### src/rtl/clk_div_ctrl.sv
// ---------------------------------------------------------------------------
// clk_div_ctrl
//   Runtime-programmable integer clock divider with a ratio-change controller.
//   A new ratio is taken over a valid/ready handshake and range-checked.
//   An accepted ratio is parked until the current divided period ends, so the
//   output never shows a runt pulse. Odd ratios get half-cycle duty
//   resolution from a negedge resample of the high phase.
//
//   Optional build macro: CLK_DIV_PERIOD_CNT_EN adds period_cnt_o, a 16-bit
//   count of divided periods. It clears on reset and on every ratio change.
//
// Ports
//   clk_i        source clock
//   rst_i        asynchronous active-high reset
//   en_i         divider run enable
//   cfg_valid_i  new ratio offered
//   cfg_div_i    offered ratio N
//   cfg_ready_o  controller can accept a ratio (IDLE)
//   cfg_err_o    one-cycle pulse: offered ratio rejected
//   busy_o       accepted ratio waiting for a period boundary
//   div_cur_o    ratio currently in effect
//   tick_o       pulse on the first clk_i cycle of each divided period
//   period_cnt_o divided-period count (CLK_DIV_PERIOD_CNT_EN only)
//   clk_div_o    divided clock
// ---------------------------------------------------------------------------
module clk_div_ctrl #(
    parameter int DIV_W       = 8,
    parameter int DIV_DEFAULT = 7,
    parameter int DIV_MAX     = 255
) (
    input  logic             clk_i,
    input  logic             rst_i,
    input  logic             en_i,
    input  logic             cfg_valid_i,
    input  logic [DIV_W-1:0] cfg_div_i,
    output logic             cfg_ready_o,
    output logic             cfg_err_o,
    output logic             busy_o,
    output logic [DIV_W-1:0] div_cur_o,
    output logic             tick_o,
`ifdef CLK_DIV_PERIOD_CNT_EN
    output logic [15:0]      period_cnt_o,
`endif
    output logic             clk_div_o
);

    localparam logic [DIV_W-1:0] LP_DEF = DIV_W'(DIV_DEFAULT);
    localparam logic [DIV_W-1:0] LP_MAX = DIV_W'(DIV_MAX);
    localparam logic [DIV_W-1:0] LP_MIN = DIV_W'(2);
    localparam logic [DIV_W-1:0] LP_ONE = DIV_W'(1);

    typedef enum logic {S_IDLE, S_PEND} state_t;

    state_t           r_state;
    logic [DIV_W-1:0] r_cnt;
    logic [DIV_W-1:0] r_div_cur;
    logic [DIV_W-1:0] r_n_new;
    logic             r_run;    // en_i seen at the previous edge
    logic             r_ready;
    logic             r_busy;
    logic             r_err;
    logic             r_tick;
    logic             r_hi_p;
    logic             r_hi_n;

    logic             w_wrap;
    logic             w_hs;
    logic             w_ok;
    logic             w_apply;
    logic [DIV_W-1:0] w_div_nxt;
    logic [DIV_W-1:0] w_cnt_nxt;
    logic [DIV_W-1:0] w_thr;

    assign w_wrap  = en_i & r_run & (r_cnt == r_div_cur - LP_ONE);
    assign w_hs    = cfg_valid_i & r_ready;
    assign w_ok    = (cfg_div_i >= LP_MIN) && (cfg_div_i <= LP_MAX);
    // Pending ratio lands at the period boundary, or at once when stopped.
    assign w_apply = (r_state == S_PEND) & (w_wrap | ~en_i);
    assign w_div_nxt = w_apply ? r_n_new : r_div_cur;

    // The first enabled edge after a stop (or reset) restarts at phase 0
    // so the first period after re-enable is full length.
    always_comb begin
        w_cnt_nxt = '0;
        if (en_i && r_run && !w_wrap)
            w_cnt_nxt = r_cnt + LP_ONE;
    end

    // High-phase threshold ceil(N/2): N/2 for even, (N+1)/2 for odd, i.e.
    // cnt <= (N-1)/2 for odd ratios.
    assign w_thr = (w_div_nxt >> 1) + {{(DIV_W-1){1'b0}}, w_div_nxt[0]};

    always_ff @(posedge clk_i or posedge rst_i) begin
        if (rst_i) begin
            r_state   <= S_IDLE;
            r_cnt     <= '0;
            r_div_cur <= LP_DEF;
            r_n_new   <= LP_DEF;
            r_run     <= 1'b0;
            r_ready   <= 1'b1;
            r_busy    <= 1'b0;
            r_err     <= 1'b0;
            r_tick    <= 1'b0;
            r_hi_p    <= 1'b0;
        end else begin
            r_run     <= en_i;
            r_cnt     <= w_cnt_nxt;
            r_div_cur <= w_div_nxt;
            r_tick    <= en_i & (w_cnt_nxt == '0);
            r_hi_p    <= en_i & (w_cnt_nxt < w_thr);
            r_err     <= 1'b0;
            case (r_state)
                S_IDLE: begin
                    if (w_hs) begin
                        if (w_ok) begin
                            r_n_new <= cfg_div_i;
                            r_state <= S_PEND;
                            r_ready <= 1'b0;
                            r_busy  <= 1'b1;
                        end else begin
                            r_err   <= 1'b1;
                        end
                    end
                end
                S_PEND: begin
                    if (w_apply) begin
                        r_state <= S_IDLE;
                        r_ready <= 1'b1;
                        r_busy  <= 1'b0;
                    end
                end
                default: r_state <= S_IDLE;
            endcase
        end
    end

    // Half-cycle delayed copy of the high phase; ANDing trims half a cycle
    // off the leading edge to give odd ratios a near-50% duty.
    always_ff @(negedge clk_i or posedge rst_i) begin
        if (rst_i) r_hi_n <= 1'b0;
        else       r_hi_n <= r_hi_p;
    end

`ifdef CLK_DIV_PERIOD_CNT_EN
    logic [15:0] r_period_cnt;

    always_ff @(posedge clk_i or posedge rst_i) begin
        if (rst_i)        r_period_cnt <= '0;
        else if (w_apply) r_period_cnt <= '0;
        else if (r_tick)  r_period_cnt <= r_period_cnt + 16'd1;
    end

    assign period_cnt_o = r_period_cnt;
`else
    // Period counter not built in this configuration.
`endif

    assign cfg_ready_o = r_ready;
    assign cfg_err_o   = r_err;
    assign busy_o      = r_busy;
    assign div_cur_o   = r_div_cur;
    assign tick_o      = r_tick;
    assign clk_div_o   = r_div_cur[0] ? (r_hi_p & r_hi_n) : r_hi_p;

endmodule

### config.mk
export PLATFORM = asap7
export DESIGN_NAME = clk_div_ctrl
export DESIGN_NICKNAME = d
export VERILOG_FILES = /design/src/rtl/clk_div_ctrl.sv
export SDC_FILE = /design/constraint.sdc
export NUM_CORES = 1
export LEC_CHECK = 0
export CORE_ASPECT_RATIO = 1.5
export CORE_UTILIZATION = 62
export CORNER = WC
export CTS_CLUSTER_SIZE = 25
export DETAILED_ROUTE_END_ITERATION = 8
export DONT_BUFFER_PORTS = 1
export PLACE_DENSITY_LB_ADDON = 0.3
export SLEW_MARGIN = 0
export SYNTH_ARGS = -nofsm -noshare
export SYNTH_HDL_FRONTEND = slang
export SYNTH_SLANG_ARGS = --single-unit
### constraint.sdc
# times in ps, capacitances in fF
create_clock -name clk_i -period 860 [get_ports clk_i]
set_input_delay 43 -clock clk_i [delete_from_list [all_inputs] [get_ports clk_i]]
set_output_delay 43 -clock clk_i [all_outputs]
set_load 0.5 [all_outputs]
### asap7_excerpts/config.mk
# Some lines of asap7/config.mk
# The design's config.mk overrides what is set with ?=.
export DONT_USE_CELLS          = *x1p*_ASAP7* *xp*_ASAP7*
export DONT_USE_CELLS          += SDF* ICG*
export IO_PLACER_H             ?= M4
export IO_PLACER_V             ?= M5
export PLACE_DENSITY ?= 0.60
export MIN_ROUTING_LAYER       ?= M2
export MIN_CLK_ROUTING_LAYER   ?= M4
export MAX_ROUTING_LAYER       ?= M7
### asap7_excerpts/tech.lef
# Some lines of asap7/lef/asap7_tech_1x_201209.lef
LAYER M2
  TYPE ROUTING ;
  DIRECTION HORIZONTAL ;
  WIDTH 0.018 ;
  PITCH 0.045 0.036 ;
END M2
LAYER M3
  TYPE ROUTING ;
  DIRECTION VERTICAL ;
  PITCH 0.036 ;
  WIDTH 0.018 ;
END M3
LAYER M4
  TYPE ROUTING ;
  DIRECTION HORIZONTAL ;
  PITCH 0.048 ;
  WIDTH 0.024 ;
END M4
LAYER M5
  TYPE ROUTING ;
  DIRECTION VERTICAL ;
  PITCH 0.048 ;
  WIDTH 0.024 ;
END M5
LAYER M6
  TYPE ROUTING ;
  DIRECTION HORIZONTAL ;
  PITCH 0.064 ;
  WIDTH 0.032 ;
END M6
LAYER M7
  TYPE ROUTING ;
  DIRECTION VERTICAL ;
  PITCH 0.064 ;
  WIDTH 0.032 ;
  TYPE ROUTING ;
  DIRECTION VERTICAL ;
END M7
# Some lines of asap7/lef/asap7sc7p5t_28_R_1x_220121a.lef
SITE asap7sc7p5t
  CLASS CORE ;
  SIZE 0.054 BY 0.270 ;
END asap7sc7p5t
### asap7_excerpts/setRC.tcl
# Some lines of asap7/setRC.tcl
# kohm/um and fF/um, for estimates until the routed wires are extracted.
set_layer_rc -layer M2 -resistance 4.62311E-02 -capacitance 1.84542E-01
set_layer_rc -layer M3 -resistance 3.63251E-02 -capacitance 1.53955E-01
set_layer_rc -layer M4 -resistance 2.03083E-02 -capacitance 1.89434E-01
set_layer_rc -layer M5 -resistance 1.93005E-02 -capacitance 1.71593E-01
set_layer_rc -layer M6 -resistance 1.18619E-02 -capacitance 1.76146E-01
set_layer_rc -layer M7 -resistance 1.25311E-02 -capacitance 1.47030E-01
set_wire_rc -signal -resistance 3.23151E-02 -capacitance 1.73323E-01
set_wire_rc -clock -resistance 5.13971E-02 -capacitance 1.44549E-01
### asap7_excerpts/cells.lib
/* Excerpt of the cell library that the flow read, with its values unchanged. Cells: for some kinds
   of gate, the type with the most instances after synthesis of run 1. The tables are samples, cut
   to their first index points. All files have the units and conditions of the first. Everything
   else is left out. */
/* asap7/lib/NLDM/asap7sc7p5t_INVBUF_RVT_SS_nldm_220122.lib.gz */
library (asap7sc7p5t_INVBUF_RVT_SS_nldm_211120) {
  delay_model : table_lookup;
  capacitive_load_unit (1,ff);
  leakage_power_unit : "1pW";
  time_unit : "1ps";
  voltage_unit : "1V";
  nom_temperature : 100;
  nom_voltage : 0.63;
  operating_conditions (PVT_0P63V_100C) {
    process : 1;
    temperature : 100;
    voltage : 0.63;
  }
  cell (INVx1_ASAP7_75t_R) {
    area : 0.04374;
    leakage_power () {
      value : 707.158;
    }
    pin (Y) {
      direction : output;
      function : "!A";
      max_capacitance : 46.08;
    }
    pin (A) {
      direction : input;
      capacitance : 0.578766;
    }
  }
}
/* asap7/lib/NLDM/asap7sc7p5t_OA_RVT_SS_nldm_211120.lib.gz */
library (asap7sc7p5t_OA_RVT_SS_nldm_211120) {
  cell (OA21x2_ASAP7_75t_R) {
    area : 0.10206;
    leakage_power () {
      value : 2495.68;
    }
    pin (Y) {
      direction : output;
      function : "(A1 * B) + (A2 * B)";
      max_capacitance : 92.16;
    }
    pin (A1) {
      direction : input;
      capacitance : 0.513005;
    }
    pin (A2) {
      direction : input;
      capacitance : 0.542924;
    }
    pin (B) {
      direction : input;
      capacitance : 0.531608;
    }
  }
}
/* asap7/lib/NLDM/asap7sc7p5t_SEQ_RVT_SS_nldm_220123.lib */
library (asap7sc7p5t_SEQ_RVT_SS_nldm_220123) {
  power_lut_template (passive_power_template_7x1) {
    variable_1 : input_transition_time;
  }
  cell (DFFASRHQNx1_ASAP7_75t_R) {
    area : 0.37908;
    leakage_power () {
      value : 4004.39;
    }
    pin (QN) {
      direction : output;
      function : "IQN";
      max_capacitance : 46.08;
    }
    pin (CLK) {
      direction : input;
      capacitance : 0.433982;
      internal_power () {
        when : "(!D * !RESETN * !SETN * !QN)";
        rise_power (passive_power_template_7x1) {
          index_1 ("5, 10");
          values ( \
            "0.212268, 0.210696" \
          );
        }
      }
    }
    pin (D) {
      direction : input;
      capacitance : 0.527811;
    }
    pin (RESETN) {
      direction : input;
      capacitance : 0.704025;
    }
    pin (SETN) {
      direction : input;
      capacitance : 1.02641;
    }
    ff (IQN,IQNN) {
      clear : "!SETN";
      clocked_on : "CLK";
      next_state : "!D";
      preset : "!RESETN";
    }
  }
}
/* asap7/lib/NLDM/asap7sc7p5t_SIMPLE_RVT_SS_nldm_211120.lib.gz */
library (asap7sc7p5t_SIMPLE_RVT_SS_nldm_211120) {
  cell (NAND2x1_ASAP7_75t_R) {
    area : 0.08748;
    leakage_power () {
      value : 1019.9;
    }
    pin (Y) {
      direction : output;
      function : "(!A) + (!B)";
      max_capacitance : 46.08;
    }
    pin (A) {
      direction : input;
      capacitance : 0.924899;
    }
    pin (B) {
      direction : input;
      capacitance : 0.924444;
    }
  }
}
Cells and area after synthesis of run 1, for the excerpt's cell types
{ "synth_cells_by_type": {"columns": ["cell_type", "count", "area_um2"], "rows": [
  ["DFFASRHQNx1", 32, 12.131],
  ["INVx1", 30, 1.312],
  ["OA21x2", 20, 2.041],
  ["NAND2x1", 18, 1.575],
  ["types not in the excerpt (38)", 145, 17.117],
  ["all cells", 245, 34.176]
]} }

==> results of run 1 <==
[state kept, by name, indices dropped and copies added (netlist names)]
name         flops
busy_o           1
r_cnt            8
r_state          1
div_cur_o        8
r_n_new          8
tick_o           1
r_run            1
r_hi_n           1
cfg_err_o        1
r_hi_p           1
cfg_ready_o      1
[worst max path at each step]
stage / from / end / slack, ps / cells after the start
after detailed placement: div_cur_o[0] / r_hi_p / 89 / 10
after CTS: div_cur_o[0] / r_hi_p / 84 / 10
after global placement: div_cur_o[0] / r_hi_p / 95 / 10
after global routing: div_cur_o[0] / r_hi_p / 52 / 10
final: div_cur_o[0] / r_hi_p / 77 / 10
after floorplan: div_cur_o[0] / r_hi_p / 160 / 14
[metrics by stage]
step                  util  total power, W  instance area [µm²]
CTS                 0.7095       0.0001682                37.89
finish              0.7095       0.0001685                37.89
detailed placement  0.6691       0.0001452                35.74
floorplan                -       0.0001432                35.53
global placement    0.6691       0.0001444                35.74
global route        0.7095       0.0001745                37.89
[power by group]
group	internal, W	switching (W)	total (W)	leakage (nW)
sequential	0.0000441	0.0000150	0.0000592	75.4
clock	0.00000578	0.0000122	0.0000179	7.54
combinational	0.0000482	0.0000430	0.0000914	268
[routing by layer]
layer  vias up  GRT usage  routed length (µm)
M1         896          -                   -
M2        1264     0.1736                 211
M3         147     0.2004                 335
M4          16    0.02701                  53
M5           0    0.02399                  16
M6           0          0                   0
M7           -          0                   0
[cells in the mapped netlist (2+ instances only)]
| cell type | instances |
|---|---|
| AND2x2 | 8 |
| AND3x1 | 7 |
| AND4x1 | 2 |
| AND4x2 | 2 |
| AND5x1 | 3 |
| AO21x1 | 11 |
| AO21x2 | 3 |
| AO22x1 | 2 |
| AO31x2 | 3 |
| AOI211x1 | 3 |
| AOI21x1 | 6 |
| AOI22x1 | 2 |
| BUFx2 | 3 |
| BUFx3 | 2 |
| BUFx6f | 9 |
| DFFASRHQNx1 | 32 |
| INVx1 | 30 |
| INVx2 | 5 |
| INVx3 | 2 |
| NAND2x1 | 18 |
| NAND2x2 | 3 |
| NAND3x1 | 4 |
| NOR2x1 | 4 |
| NOR3x1 | 3 |
| OA211x2 | 14 |
| OA21x2 | 20 |
| OA31x2 | 2 |
| OAI21x1 | 6 |
| OR3x1 | 8 |
| OR4x1 | 5 |
| XNOR2x2 | 5 |
| XOR2x2 | 8 |
[area by class of cell]
class | instances | area (µm²) | area share
clock buffers | 5 | 0.3645 | 0.009619
tie cells | 32 | 1.400 | 0.03694
clock inverters | 4 | 0.2333 | 0.006156
well taps | 66 | 1.925 | 0.05079
inverters | 36 | 1.720 | 0.04540
flip-flops and latches | 32 | 12.13 | 0.3201
multi-input cells | 160 | 18.44 | 0.4867
repair buffers | 23 | 1.677 | 0.04425
[critical path, cell delays in order, from the launching register on]
cell	delay [ps]
DFFASRHQNx1	149
AND4x2	86
XNOR2x2	58
OA21x2	34
NAND3x1	71
OA211x2	101
AND3x1	91
XNOR2x1	25
OR4x1	64
AO221x1	47
OA211x2	48
[cell families after synthesis]
| family | count (synthesis) | share of synthesized area |
|---|---|---|
| AO/OA/AOI/OAI | 74 | 0.2581 |
| XOR/XNOR | 14 | 0.06613 |
| buffers and inverters | 52 | 0.1041 |
| flip-flops | 32 | 0.3549 |
| other | 1 | 0.001280 |
| AND/OR/NAND/NOR | 72 | 0.2154 |
==> run_results.csv, run 1 <==
group,metric,value,unit
outcome,outcome,"finished, final reports clean",
hold_path,whs_endpoint,"cfg_err_o",
finish,antenna_cells,0,
grt,grtUsageTotal,0.08798,
route,drc,0,
finish,area.growth.synth_to_final,10.88,%
sta,whs,7.337,ps
critical_path,r2r-end,"r_hi_p",
placed_design,place_ws,89.18,ps
yosys,syn_avg_cell_area,0.1395,µm²
critical_path,cp_max_fo,13,
clock_tree,tritoncts,"done",
yosys,synth_area_leader_cell,"DFFASRHQNx1",
die,io_pins,25,
critical_path,worst_ep_required_time,932,ps
finish,fillCellCount,296,
hold_path,holdPathStages,3,
sta,slew_headroom,0.2999,
clock_tree,cts_max_path_buffers,2,
die,die_width,8.062,µm
yosys,yosys_warnings,1,
route,drtIter0Drc,66,
finish,final_nets,303,
sta,clock_skew,18.05,ps
power_and_ir_drop,p_leak,351.2,nW
critical_path,cp.arrival,855,ps
clock_tree,holdBufCountCts,22,
sta,slew_viol_final,0,
sta,worstMarginPinSlew,224.0,ps
critical_path,r2r_slack,77,ps
clock_tree,clk_pin_slew_worst_paths,47,ps
sta,period_minus_slack,783.3,ps
die,fp.dieArea,89.43,µm²
finish,fin_cells,358,
die,rows,33,
sta,fmax,1277,MHz
finish,drive_gt1_frac,0.3767,
sta,finalSetupViolations,0,
yosys,synth.area.top_cells,"DFFASRHQNx1, OA21x2, OA211x2",
hold_path,min_from,"cfg_div_i[7]",
yosys,syn_inst,245,
die,coreArea,53.41,µm²
grt,grt_pass1_wl,1.000,mm
yosys,async_flop_share,1.000,
power_and_ir_drop,power_density,4448,nW/µm²
grt,grt_overflow,0,
yosys,ys_seq_area_frac,0.3549,
run,max_cap_viol_count,0,
route,wire_per_inst,1.721,µm
clock_tree,htreeDepth,2,
critical_path,cp-start-kind,"flop",
grt,grt_pass1_vias,2154,
clock_tree,clk_latency,87,ps
finish,final_cell_mix,"DFFASRHQNx1, TIEHIx1, INVx1, BUFx2, OA21x2",
critical_path,reg2reg_from,"div_cur_o[0]",
sta,rsz0062_at_grt,"no",
critical_path,crit_path_end_kind,"flop",
critical_path,ff2ff_path_depth,10,
die,die_y,11.09,µm
placed_design,hpwl,470.5,µm
sta,tns,0,ps
grt,grt_max_degree,20,
route,wl,616,µm
sta,fin_crit_sh,0.9108,
hold_path,min_path_type,"input pin to flop",
route,firstDrtPassIters,4,
power_and_ir_drop,ir_drop,1.026,mV
route,vias,2323,
placed_design,dpl.cell_count,328,
placed_design,gp_congestion,0.5148,
clock_tree,cts_root_buf,"BUFx2",
route,final_antenna_net_count,0,
yosys,ys_ff_latch,32,
die,initial_core_util,0.6399,
yosys,netlist.area_leader.share,0.3549,
clock_tree,cts_buffers,5,
yosys,synth.distinct_cells,42,
placed_design,portBuffers,0,
clock_tree,cts_num_sinks,32,
yosys,synth_area,34.18,µm²
sta,layout_setup_ws,76.74,ps
sta,hold_viol,0,
route,vias_per_cell,6.489,
critical_path,critPathKind,"flop to flop",
clock_tree,cts_setup_buffers,0,
yosys,synth_flop_cell,"DFFASRHQNx1",
clock_tree,cts_resized,0,
Note: power is estimated with default switching activity, not from simulation.
==> run 2, diff against run 1 <==
CORE_MARGIN = 1.2   (was unset)
==> run 2 against run 1 <==
Clock skew shrank 4.8 ps; critical endpoint unchanged; cell count is the same; clock power grew 16%; sequential cell count is the same; routed wire length grew 3.6%; core utilization grew 0.22 points; hold slack lost 2.5 ps; sequential power is essentially flat; first-iteration DRC count grew 23%.
==> run_results.csv, run 2 (synthesis gave the netlist of run 1 again) <==
group,metric,value,unit
finish,final_cell_mix,"DFFASRHQNx1, TIEHIx1, INVx1, BUFx2, OA21x2",
critical_path,r2r-end,"r_hi_p",
route,vias_per_cell,6.628,
sta,worstMarginPinSlew,216.1,ps
route,wl,638,µm
critical_path,cp.arrival,859,ps
clock_tree,cts_num_sinks,32,
power_and_ir_drop,intPower,0.0001007,W
grt,grtUsageTotal,0.08341,
clock_tree,holdBufCountCts,22,
power_and_ir_drop,switchingPower,0.00007054,W
die,initial_core_util,0.6399,
grt,grt_overflow,0,
sta,slew_viol_final,0,
power_and_ir_drop,ir_drop,1.009,mV
power_and_ir_drop,seqPwrFrac,0.344,
route,final_antenna_net_count,0,
route,drc,0,
sta,rsz0062_at_grt,"no",
clock_tree,cts_max_path_buffers,2,
die,fp.dieArea,97.25,µm²
die,io_pins,25,
hold_path,min_path_type,"input pin to flop",
grt,grt_pass1_wl,1.035,mm
critical_path,ff2ff_path_depth,10,
sta,hold_viol,0,
outcome,outcome,"finished, final reports clean",
critical_path,cp_max_fo,13,
critical_path,critPathKind,"flop to flop",
clock_tree,htreeDepth,2,
hold_path,holdPathStages,3,
sta,clock_skew,13.29,ps
sta,whs,4.838,ps
power_and_ir_drop,p_leak,353.6,nW
critical_path,crit_path_end_kind,"flop",
critical_path,cp-start-kind,"flop",
finish,fillCellCount,298,
grt,grt_pass1_vias,2212,
power_and_ir_drop,pwr-share-clk,0.121,
sta,period_minus_slack,787.4,ps
route,route.m3.wl,353,µm
die,die_width,8.462,µm
die,coreArea,53.41,µm²
clock_tree,clk_pin_slew_worst_paths,50,ps
run,max_cap_viol_count,0,
route,drtIter0Drc,81,
power_and_ir_drop,comb_power_share,0.535,
clock_tree,tritoncts,"done",
critical_path,worst_ep_required_time,931,ps
sta,fin_crit_sh,0.9156,
finish,drive_gt1_frac,0.3801,
clock_tree,cts_buffers,5,
route,firstDrtPassIters,3,
placed_design,hpwl,479.2,µm
sta,tns,0,ps
sta,slew_headroom,0.3246,
power_and_ir_drop,total_power,0.0001716,W
finish,area.growth.synth_to_final,11.22,%
clock_tree,cts_setup_buffers,0,
placed_design,gp_congestion,0.4864,
finish,final_nets,303,
power_and_ir_drop,power_density,4515,nW/µm²
finish,antenna_cells,0,
hold_path,min_from,"cfg_div_i[7]",
critical_path,reg2reg_from,"div_cur_o[0]",
critical_path,r2r_slack,73,ps
grt,grt_max_degree,20,
route,wire_per_inst,1.782,µm
die,die_y,11.49,µm
clock_tree,clk_latency,87,ps
route,route.m4.wl,58,µm
placed_design,portBuffers,0,
route,wl_m2,214,µm
die,rows,33,
sta,fmax,1270,MHz
sta,finalSetupViolations,0,
route,vias,2373,
hold_path,whs_endpoint,"cfg_err_o",
clock_tree,cts_resized,0,
power_and_ir_drop,p_sw_frac,0.4110,
clock_tree,cts_root_buf,"BUFx2",
==> run 2: worst max path at each step <==
stage,from,slack (ps),to,cells after the start
2_1_floorplan,div_cur_o[0],160,r_hi_p,14
5_1_grt,div_cur_o[0],57,r_hi_p,10
3_3_place_gp,div_cur_o[0],95,r_hi_p,10
4_1_cts,div_cur_o[0],80,r_hi_p,10
6_report,div_cur_o[0],73,r_hi_p,10
3_5_place_dp,div_cur_o[0],88,r_hi_p,10
==> run 2: power by group through the flow <==
stage	Sequential [W]	Clock [W]	Combinational, W
final	0.0000591	0.0000208	0.0000918
after global routing	0.0000602	0.0000216	0.0000961
after CTS	0.0000591	0.0000209	0.0000908
after detailed placement	0.0000600	0.000000399	0.0000847
after global placement	0.0000599	0.000000399	0.0000841
after floorplan	0.0000521	0.000000399	0.0000907
==> run 2: critical path: stages, from the launching register on <==
cell and delay (ps):
DFFASRHQNx1 149, AND4x2 87, XNOR2x2 58, OA21x2 34, NAND3x1 73, OA211x2 102, AND3x1 90, XNOR2x1 25
OR4x1 63, AO221x1 47, OA211x2 48
==> run 2: final cells by class <==
cell class	count	area (µm²)	area share
multi-input combinational	160	18.44	0.4852
sequential	32	12.13	0.3191
tap	66	1.925	0.05063
inverter	36	1.720	0.04526
timing repair buffer	23	1.677	0.04411
tie	32	1.400	0.03682
clock buffer	7	0.5978	0.01573
clock inverter	2	0.1166	0.003069
==> run 2: stage by stage <==
stage	worst slack, ps	cell area (µm²)	std cells	utilization
floorplan	160.2	35.53	276	-
global placement	95.03	35.74	328	0.6691
detailed placement	87.86	35.74	328	0.6691
CTS	79.83	38.01	358	0.7117
global route	56.86	38.01	358	0.7117
finish	72.57	38.01	358	0.7117
==> run 2: layer usage <==
layer / part of all wire / up-vias / global-route usage
M7: 0 / - / 0
M6: 0 / 0 / 0
M5: 0.017 / 2 / 0.01620
M4: 0.091 / 15 / 0.02682
M3: 0.55 / 141 / 0.1852
M2: 0.34 / 1317 / 0.1749
M1: - / 898 / -
==> run 3, diff against run 2 <==
ABC_AREA = 1   (was unset)
==> run 3 against run 2 <==
Sequential share of layout area is 4.1 points lower; power increased by 27%; synthesized cell count up 15%; largest cell class unchanged; via count grew 2.6%; critical endpoint unchanged; global-route usage barely moved; non-clock buffer count grew 7.
==> run_results.csv, run 3 <==
group,metric,value,unit
die,io_pins,25,
placed_design,dpl.cell_count,379,
die,die_width,8.833,µm
finish,area.growth.synth_to_final,13.18,%
grt,grt_pass1_vias,2342,
sta,layout_setup_ws,39.95,ps
grt,use_m3,0.2064,
clock_tree,tritoncts,"done",
yosys,syn_avg_cell_area,0.1365,µm²
sta,worstMarginPinSlew,267.2,ps
yosys,synth_comb_area_leader,"simple AND/OR/NAND/NOR gates",
yosys,ys_seq_area_frac,0.3152,
die,fp.dieArea,106.4,µm²
yosys,synth_area,38.49,µm²
finish,final_nets,352,
yosys,synth_most_common_cell,"INVx1",
yosys,ys_ff_latch,32,
grt,grt_overflow,0,
yosys,synthXorXnorAreaFrac,0.06023,
sta,rsz0062_at_grt,"no",
power_and_ir_drop,p_leak,375.8,nW
critical_path,critPathCapture,"r_hi_p",
finish,fin_cells,411,
die,coreArea,60.22,µm²
sta,slew_viol_final,0,
power_and_ir_drop,switchingPower,0.0001086,W
route,drc,0,
power_and_ir_drop,ir_drop,0.9585,mV
route,final_antenna_net_count,0,
sta,hold_viol,0,
power_and_ir_drop,pwr-share-clk,0.096,
yosys,synthTopCellsByCount,"INVx1, DFFASRHQNx1, NOR2x1, OAI21x1, NAND2x1",
finish,antenna_cells,0,
clock_tree,cts_buffers,5,
die,die_y,12.05,µm
power_and_ir_drop,p_sw_frac,0.4989,
route,drtIter0Drc,25,
critical_path,ff2ff_path_depth,19,
yosys,synth.distinct_cells,33,
critical_path,r2r-end,"r_hi_p",
critical_path,crit_path_end_kind,"flop",
critical_path,startpoint,"div_cur_o[2]",
die,rows,35,
placed_design,portBuffers,0,
critical_path,reg2reg_from,"div_cur_o[2]",
power_and_ir_drop,comb_power_share,0.640,
yosys,synthAdderAreaFrac,0,
power_and_ir_drop,seqPwrFrac,0.264,
yosys,synth_flop_cell,"DFFASRHQNx1",
route,vias,2434,
sta,tns,0,ps
sta,clock_skew,12.54,ps
clock_tree,cts_num_sinks,32,
route,firstDrtPassIters,4,
critical_path,r2r_slack,40,ps
finish,post-route-util,0.7235,
clock_tree,clk_latency,87,ps
yosys,synth.area.top_cells,"DFFASRHQNx1, OAI21x1, NAND3x1",
finish,final_cell_mix,"BUFx2, INVx1, DFFASRHQNx1, TIEHIx1",
sta,fmax,1219,MHz
critical_path,cp-start-kind,"flop",
route,wire_per_inst,1.698,µm
clock_tree,cts_max_path_buffers,2,
sta,slew_headroom,0.1649,
yosys,yosys_warnings,1,
grt,m2_usage,0.1496,
power_and_ir_drop,power_density,4995,nW/µm²
critical_path,cp_max_fo,6,
route,vias_per_cell,5.922,
grt,m4_usage,0.02057,
sta,finalSetupViolations,0,
placed_design,gp_congestion,0.4929,
run,max_cap_viol_count,0,
critical_path,cp.arrival,871,ps
critical_path,critPathKind,"flop to flop",
route,wl,698,µm
yosys,async_flop_share,1.000,
placed_design,hpwl,567.5,µm
hold_path,min_path_type,"input pin to flop",
grt,grt_pass1_wl,1.125,mm
sta,period_minus_slack,820.0,ps
finish,final_common_cell,"BUFx2",
yosys,synthSimpleGateAreaFrac,0.3780,
clock_tree,cts_root_buf,"BUFx2",
grt,grtUsageTotal,0.08368,
yosys,syn_inst,282,
power_and_ir_drop,intPower,0.0001087,W
yosys,synth_compound_area_frac,0.1602,
clock_tree,clk_pin_slew_worst_paths,49,ps
grt,grt_max_degree,32,
critical_path,worst_ep_required_time,911,ps
grt,grt-busiest-layer,"M3",
placed_design,place_ws,31.97,ps
yosys,netlist.area_leader.share,0.3152,
yosys,synth_area_leader_cell,"DFFASRHQNx1",
finish,drive_gt1_frac,0.2727,
sta,fin_crit_sh,0.9535,
die,initial_core_util,0.6392,
clock_tree,htreeDepth,2,
outcome,outcome,"finished, final reports clean",
## run 3: cell count changes in the layout (fill, tap and decap cells not counted), sizes merged, moves of 4 or more
cell   change
OAI21     +25
OA21      -17
INV        +6
OR4        -4
NOR2      +31
AND3       -4
BUF        +7
OA211     -14
NAND3     +20
NAND2     +17
XNOR2      -4
XOR2       +4
## run 3: critical path, cell delays in order, from the launching register on
cell and delay [ps]:
DFFASRHQNx1 132, NAND3x2 68, NOR3x2 42, XOR2x1 48, XOR2x2 57, NOR2x1 18
AOI21x1 52, BUFx2 66, OAI21x1 27, NAND2x2 43, NAND2x2 29, NOR2x2 25
NAND2x1 35, INVx2 20, OAI21x1 19, NAND2x1 24, NOR2x1 22, NAND2x1 21
NOR2x1 26, NOR2x2 16
## run 3: how the worst min path moves through the flow
| stage | startpoint | endpoint | slack, ps | depth (start not counted) |
|---|---|---|---|---|
| 3_3_place_gp | en_i | r_run | 25 | 0 |
| 5_1_grt | en_i | r_hi_p | 3 | 4 |
| 6_report | en_i | r_hi_p | 4 | 4 |
| 3_5_place_dp | en_i | r_run | 25 | 0 |
| 4_1_cts | cfg_div_i[1] | cfg_err_o | 0.1 | 3 |
| 2_1_floorplan | en_i | r_run | 24 | 0 |
## run 3: layer usage
metal  wire [µm]  part of all wire
M7             0                 0
M6             0                 0
M5            16             0.023
M4            49             0.070
M3           418              0.60
M2           214              0.31
## run 3: cell type report
| type | count | area [µm²] |
|---|---|---|
| tap | 70 | 2.041 |
| sequential | 32 | 12.13 |
| multi-input combinational | 196 | 23.04 |
| inverter | 42 | 2.027 |
| clock inverter | 2 | 0.1166 |
| timing repair buffer | 30 | 2.216 |
| tie | 32 | 1.400 |
| clock buffer | 7 | 0.5978 |
| fill | 311 | 16.65 |
## run 3: stage by stage
step                total power (W)  instance area [µm²]  hold slack, ps
finish                    0.0002176                43.57           4.434
global route              0.0002269                43.57           3.212
CTS                       0.0002163                43.24         0.09736
detailed placement        0.0001906                41.12           24.92
global placement          0.0001888                41.12           24.96
floorplan                 0.0001826                39.85           24.14
## run 3: cell families after synthesis
logic type	after synthesis
and+or+nand+nor	127
buffers and inverters	53
AOI/OAI and AO/OA	55
xor gates and xnor gates	14
DFF	32
other	1
## run 3: what timing repair did
action / 4_1_cts / 5_1_grt
endpoints found under the setup margin: 0 / 1
hold endpoints to repair: 11 / 1
setup buffers: 0 / 2
hold buffers: 20 / 2
resized for setup: 0 / 0
## run 3: power groups by stage
stage	clock [W]	combinational (W)	sequential (W)
after CTS	0.0000210	0.000137	0.0000583
after global routing	0.0000220	0.000147	0.0000581
after detailed placement	0.000000399	0.000131	0.0000592
after floorplan	0.000000399	0.000127	0.0000547
after global placement	0.000000399	0.000130	0.0000588
final	0.0000209	0.000139	0.0000574
